$ cat src/rtl/execution_operand_stage.sv
`timescale 1ns/1ps
// EX-stage operand resolution: EX/MEM and MEM/WB forwarding, operand-B immediate modes,
// and a one-entry valid/ready output slot with flush and a saturating forwarding counter.
module execution_operand_stage #(
    parameter int unsigned WIDTH  = 32,
    parameter int unsigned REG_AW = 5,
    parameter int unsigned CNT_W  = 16
) (
    input  logic              clk,
    input  logic              rst,
    input  logic              in_valid,
    output logic              in_ready,
    input  logic [REG_AW-1:0] rs_addr,
    input  logic [REG_AW-1:0] rt_addr,
    input  logic [WIDTH-1:0]  rs_data,
    input  logic [WIDTH-1:0]  rt_data,
    input  logic [15:0]       imm,
    input  logic [1:0]        src_b_sel,
    input  logic              exmem_regwrite,
    input  logic [REG_AW-1:0] exmem_rd,
    input  logic [WIDTH-1:0]  exmem_result,
    input  logic              memwb_regwrite,
    input  logic [REG_AW-1:0] memwb_rd,
    input  logic [WIDTH-1:0]  memwb_result,
    input  logic              flush,
    output logic              out_valid,
    input  logic              out_ready,
    output logic [WIDTH-1:0]  out_a,
    output logic [WIDTH-1:0]  out_b,
    output logic [WIDTH-1:0]  out_store,
    output logic [1:0]        out_fwd_a,
    output logic [1:0]        out_fwd_b,
    output logic [CNT_W-1:0]  fwd_count
);

    logic [WIDTH-1:0] fwd_rs;
    logic [WIDTH-1:0] fwd_rt;
    logic [WIDTH-1:0] op_b;
    logic [1:0]       code_rs;
    logic [1:0]       code_rt;
    logic             accept;
    logic [1:0]       cnt_inc;
    logic [CNT_W:0]   cnt_sum;

    logic             valid_q, valid_d;
    logic [WIDTH-1:0] a_q, a_d;
    logic [WIDTH-1:0] b_q, b_d;
    logic [WIDTH-1:0] store_q, store_d;
    logic [1:0]       fwd_a_q, fwd_a_d;
    logic [1:0]       fwd_b_q, fwd_b_d;
    logic [CNT_W-1:0] cnt_q, cnt_d;

    // EX/MEM is the younger producer, so it wins over MEM/WB; r0 never forwards.
    always_comb begin
        fwd_rs  = rs_data;
        code_rs = 2'd0;
        if (exmem_regwrite && (exmem_rd != '0) && (exmem_rd == rs_addr)) begin
            fwd_rs  = exmem_result;
            code_rs = 2'd1;
        end else if (memwb_regwrite && (memwb_rd != '0) && (memwb_rd == rs_addr)) begin
            fwd_rs  = memwb_result;
            code_rs = 2'd2;
        end
    end

    always_comb begin
        fwd_rt  = rt_data;
        code_rt = 2'd0;
        if (exmem_regwrite && (exmem_rd != '0) && (exmem_rd == rt_addr)) begin
            fwd_rt  = exmem_result;
            code_rt = 2'd1;
        end else if (memwb_regwrite && (memwb_rd != '0) && (memwb_rd == rt_addr)) begin
            fwd_rt  = memwb_result;
            code_rt = 2'd2;
        end
    end

    always_comb begin
        case (src_b_sel)
            2'd0:    op_b = fwd_rt;
            2'd1:    op_b = {{(WIDTH-16){imm[15]}}, imm};
            2'd2:    op_b = {{(WIDTH-16){1'b0}}, imm};
            default: op_b = {{(WIDTH-5){1'b0}}, imm[10:6]};
        endcase
    end

    assign in_ready = !valid_q || out_ready;
    assign accept   = in_valid && in_ready && !flush;

    // Operand B only counts as forwarded when rt actually feeds the ALU.
    always_comb begin
        cnt_inc = {1'b0, code_rs != 2'd0}
                + {1'b0, (src_b_sel == 2'd0) && (code_rt != 2'd0)};
        cnt_sum = {1'b0, cnt_q} + {{(CNT_W-1){1'b0}}, cnt_inc};
        cnt_d   = cnt_q;
        if (accept) begin
            cnt_d = cnt_sum[CNT_W] ? {CNT_W{1'b1}} : cnt_sum[CNT_W-1:0];
        end
    end

    always_comb begin
        valid_d = valid_q;
        a_d     = a_q;
        b_d     = b_q;
        store_d = store_q;
        fwd_a_d = fwd_a_q;
        fwd_b_d = fwd_b_q;
        if (flush) begin
            valid_d = 1'b0;
        end else if (accept) begin
            valid_d = 1'b1;
            a_d     = fwd_rs;
            b_d     = op_b;
            store_d = fwd_rt;
            fwd_a_d = code_rs;
            fwd_b_d = code_rt;
        end else if (valid_q && out_ready) begin
            valid_d = 1'b0;
        end
    end

    always_ff @(posedge clk) begin
        if (rst) begin
            valid_q <= 1'b0;
            a_q     <= '0;
            b_q     <= '0;
            store_q <= '0;
            fwd_a_q <= 2'd0;
            fwd_b_q <= 2'd0;
            cnt_q   <= '0;
        end else begin
            valid_q <= valid_d;
            a_q     <= a_d;
            b_q     <= b_d;
            store_q <= store_d;
            fwd_a_q <= fwd_a_d;
            fwd_b_q <= fwd_b_d;
            cnt_q   <= cnt_d;
        end
    end

    assign out_valid = valid_q;
    assign out_a     = a_q;
    assign out_b     = b_q;
    assign out_store = store_q;
    assign out_fwd_a = fwd_a_q;
    assign out_fwd_b = fwd_b_q;
    assign fwd_count = cnt_q;

endmodule

$ cat config.mk
export PLATFORM = asap7
export DESIGN_NAME = execution_operand_stage
export DESIGN_NICKNAME = d
export VERILOG_FILES = /design/src/rtl/execution_operand_stage.sv
export SDC_FILE = /design/constraint.sdc
export NUM_CORES = 1
export LEC_CHECK = 0
export BUFFER_PORTS_ARGS = -buffer_cell BUFx4_ASAP7_75t_R
export CAP_MARGIN = 20
export CORE_UTILIZATION = 47
export CORNER = BC
export CTS_CLUSTER_DIAMETER = 10
export CTS_CLUSTER_SIZE = 20
export DETAILED_ROUTE_END_ITERATION = 10
export PLACE_DENSITY = 0.78
export SKIP_LAST_GASP = 1
export SYNTH_ARGS = -nofsm -noshare
export SYNTH_HDL_FRONTEND = slang
export SYNTH_SLANG_ARGS = --single-unit
export TNS_END_PERCENT = 30
$ cat constraint.sdc
# times in ps, capacitances in fF
create_clock -name clk -period 325 [get_ports clk]
set_input_delay 48.75 -clock clk [delete_from_list [all_inputs] [get_ports clk]]
set_output_delay 48.75 -clock clk [all_outputs]
set_load 0.5 [all_outputs]
==> flow_summary.toml <==
[setup_path]
regToRegStartpoint = "fwd_count[0]"
critical_path.startpoint_type = "primary input"
setup.worst_path.start = "exmem_rd[3]"
reg2regPathDepth = 8
worst-setup-path-type = "in -> reg"
regToRegSetupSlack_ps = 86
worst_path_largest_cell_delay_ps = 44
cp.arrival_ps = 319
worst_ep_required_time_ps = 370
path_max_fanout = 6
timing.critical_path.max_delay_family = "simple AND/OR/NAND/NOR gates"
worst_r2r_endpoint = "fwd_count[8]"
worstPathCellList = "BUFx4 > XOR2x2 > OR5x2 > NOR2x2 > OA21x2 > FAx1 > OR2x2 > OR5x1 > BUFx3 > OR4x1 > XNOR2x2 > AOI21x1"
crit_path_buffers_inverters = 2
worstSetupEndpointType = "flop"
critPathSlowestCell = "OR5x2_ASAP7_75t_R"

[pwr]
power_switching_w = 0.0004734
vdd_ir_drop_max_mv = 4.274
power.combinational.fraction_pct = 24.6
internal_power_w = 0.001206
power.leakage_nw = 101.6
power-per-cell-area_nw_per_um2 = 11100
clockPowerShare_pct = 39.3
switching_share_pct = 28.18
power.share.sequential_pct = 36.2
total_power_w = 0.001680

[clock_network]
post_cts_hold_buffer_count = 0
clock-sinks = 117
number_of_buffers_inserted_to_repair_setup_after_cts = 0
cts_max_level = 4
clk_root_buffer_cell = "BUFx4_ASAP7_75t_R"
tritoncts = "built"
clock_path_buffers = 2
clkLatencyLatePin_ps = 62
cts_buffers = 17
post_cts_resized = 0
cts.clk_slew.worst_paths_ps = 12

[timing]
maxSlewViolCount = 0
final-setup-viol-count = 0
max_freq_mhz = 3644
timing.final.ws_setup_ps = 50.59
final_number_of_hold_violating_endpoints = 0
timing.final.crit_share_pct = 84.43
max_slew_margin_pct = 51.97
grt_setup_unrepaired = "no"
skew_ps = 3.637
worst_pin_slew_ps = 153.7
post-route-min-period_ps = 274.4

[global_routing]
grt_first_pass_wirelength_um = 5138
groute.usage.overall_pct = 12.81
grt_max_degree = 66
via_count_of_the_first_global_routing_pass = 9571
grt-ovfl-total = 0

[die]
die_area_um2 = 314.9
fp.coreArea_um2 = 246.1
overall_die_width_um = 17.74
die_height_um = 17.74
floorplan.initialDensity_pct = 47.35
fp-row-count = 58
boundaryPins = 291

[yosys]
netlist_top_cells_area = "DFFHQNx1_ASAP7_75t_R 29%, OA31x2_ASAP7_75t_R 12%, OA21x2_ASAP7_75t_R 10%"
synth.distinct_cells = 35
async_flop_share_pct = 0
synth.cell_area_um2 = 116.5
synth_top_area_share_pct = 29.28
synth_ff_type = "DFFHQNx1_ASAP7_75t_R"
ys_seq_elements = 117
post_synthesis_sequential_area_ratio_pct = 29.28
synth.net_count = 1090
yosysWarnings = 1
netlist_instances = 916
synthDominantAreaCellType = "DFFHQNx1_ASAP7_75t_R"
post_synth.cell_area_avg_um2 = 0.1272

[routing]
m4WireLength_um = 475
num_vias = 10470
first_iter_violations = 282
remaining_drc_errors = 0
drt-vias-per-instance = 8.049
dr.pass1.iters = 4
wirelength_um = 3453
routedWlPerCell_um = 2.654
wl_m2_um = 1263
route.antenna.remaining_nets = 0
wl_m3_um = 1472

[place]
numPortBuffers = 290
place_congestion = 0.5934
dp_hpwl_um = 2666
place_ws_ps = -6.218

[hold_path]
worst_hold_path_type = "in -> reg"
min_to = "out_valid"
hold-path-cell-count = 2
timing.hold.worst.start = "in_valid"

[status]
outcome = "finished clean"

[finish]
final_net_count = 1346
diodes = 0
drive_gt1_share_pct = 51.56
most_common_cell_after_layout_fill_and_taps_aside = "BUFx4_ASAP7_75t_R"
layout_common_cells = "291 x BUFx4_ASAP7_75t_R, 121 x INVx1_ASAP7_75t_R, 119 x OA21x2_ASAP7_75t_R, 117 x DFFHQNx1_ASAP7_75t_R, 81 x AND4x1_ASAP7_75t_R"
layout-area-overhead-vs-synth_pct = 29.96

[job]
drv.max_cap_violation_count = 0
-- synth_stat cells (11+ instances only) --
cell type             number
OA31x2_ASAP7_75t_R        64
AND2x2_ASAP7_75t_R        23
OA21x2_ASAP7_75t_R       119
XOR2x2_ASAP7_75t_R        14
AO221x1_ASAP7_75t_R       21
AO32x1_ASAP7_75t_R        32
AOI21x1_ASAP7_75t_R       14
OAI21x1_ASAP7_75t_R       19
XNOR2x2_ASAP7_75t_R       17
NOR2x1_ASAP7_75t_R        23
DFFHQNx1_ASAP7_75t_R     117
INVx1_ASAP7_75t_R        122
OR3x1_ASAP7_75t_R         60
AO22x1_ASAP7_75t_R        11
AND3x1_ASAP7_75t_R        51
BUFx2_ASAP7_75t_R         72
AND4x1_ASAP7_75t_R        81
-- registers in the layout, summed over array words and instances, names as in the netlist --
signal / flops
fwd_count: 16
out_b: 32
out_fwd_a: 2
out_valid: 1
out_store: 32
out_fwd_b: 2
out_a: 32
-- per-layer routing --
metal  GRT usage, %  vias up  share of wire (%)
M4            5.200      216                 14
M6                0        2                  0
M1                -     3845                  -
M3            22.48      938                 43
M5            5.960        4                7.0
M2            29.82     5467                 37
M7                0        -                  0
-- worst max-delay path by stage --
stage | end | cells past startpoint
after global routing | fwd_count[1] | 12
after CTS | fwd_count[8] | 12
after detailed placement | fwd_count[8] | 12
after global placement | fwd_count[8] | 12
final | fwd_count[8] | 12
after floorplan | fwd_count[10] | 15
-- cells by family (layout without fill, tap and decap cells) --
kind of cell               count (synthesis)  count (layout)  share of synthesized area (%)
AOI/OAI and AO/OA                        288             288                          33.54
xor gates and xnor gates                  31              31                          4.267
adders and majority gates                  1               1                         0.1752
buffers and inverters                    210             479                          10.71
DFF                                      117             117                          29.28
and+or+nand+nor                          269             269                          22.02
-- metrics by stage --
step,utilization (%),cells,hold WS (ps),cell area [um2],TNS (ps)
2_1_floorplan,-,916,45.90,116.7,-202.4
3_3_place_gp,59.21,1269,48.01,145.7,-17.17
3_5_place_dp,59.21,1269,47.86,145.7,-38.34
4_1_cts,61.53,1301,11.85,151.4,0
5_1_grt,61.53,1301,11.29,151.4,0
6_report,61.53,1301,14.64,151.4,0
-- layout make-up --
class | instances | area, um2
multi-input cells | 589 | 70.01
clock buffers | 20 | 3.951
inverters | 122 | 5.351
repair buffers | 325 | 32.83
flip-flops and latches | 117 | 34.12
well taps | 116 | 3.383
clock inverters | 12 | 1.764
fillers | 1273 | 94.67
-- power by group through the flow --
stage	combinational, W	sequential, W	clock, W
after floorplan	0.000238	0.000623	0
after global placement	0.000409	0.000624	0
after detailed placement	0.000411	0.000624	0
after CTS	0.000412	0.000608	0.000664
after global routing	0.000427	0.000608	0.000682
final	0.000413	0.000607	0.000660
(Power assumes the default switching activity.)
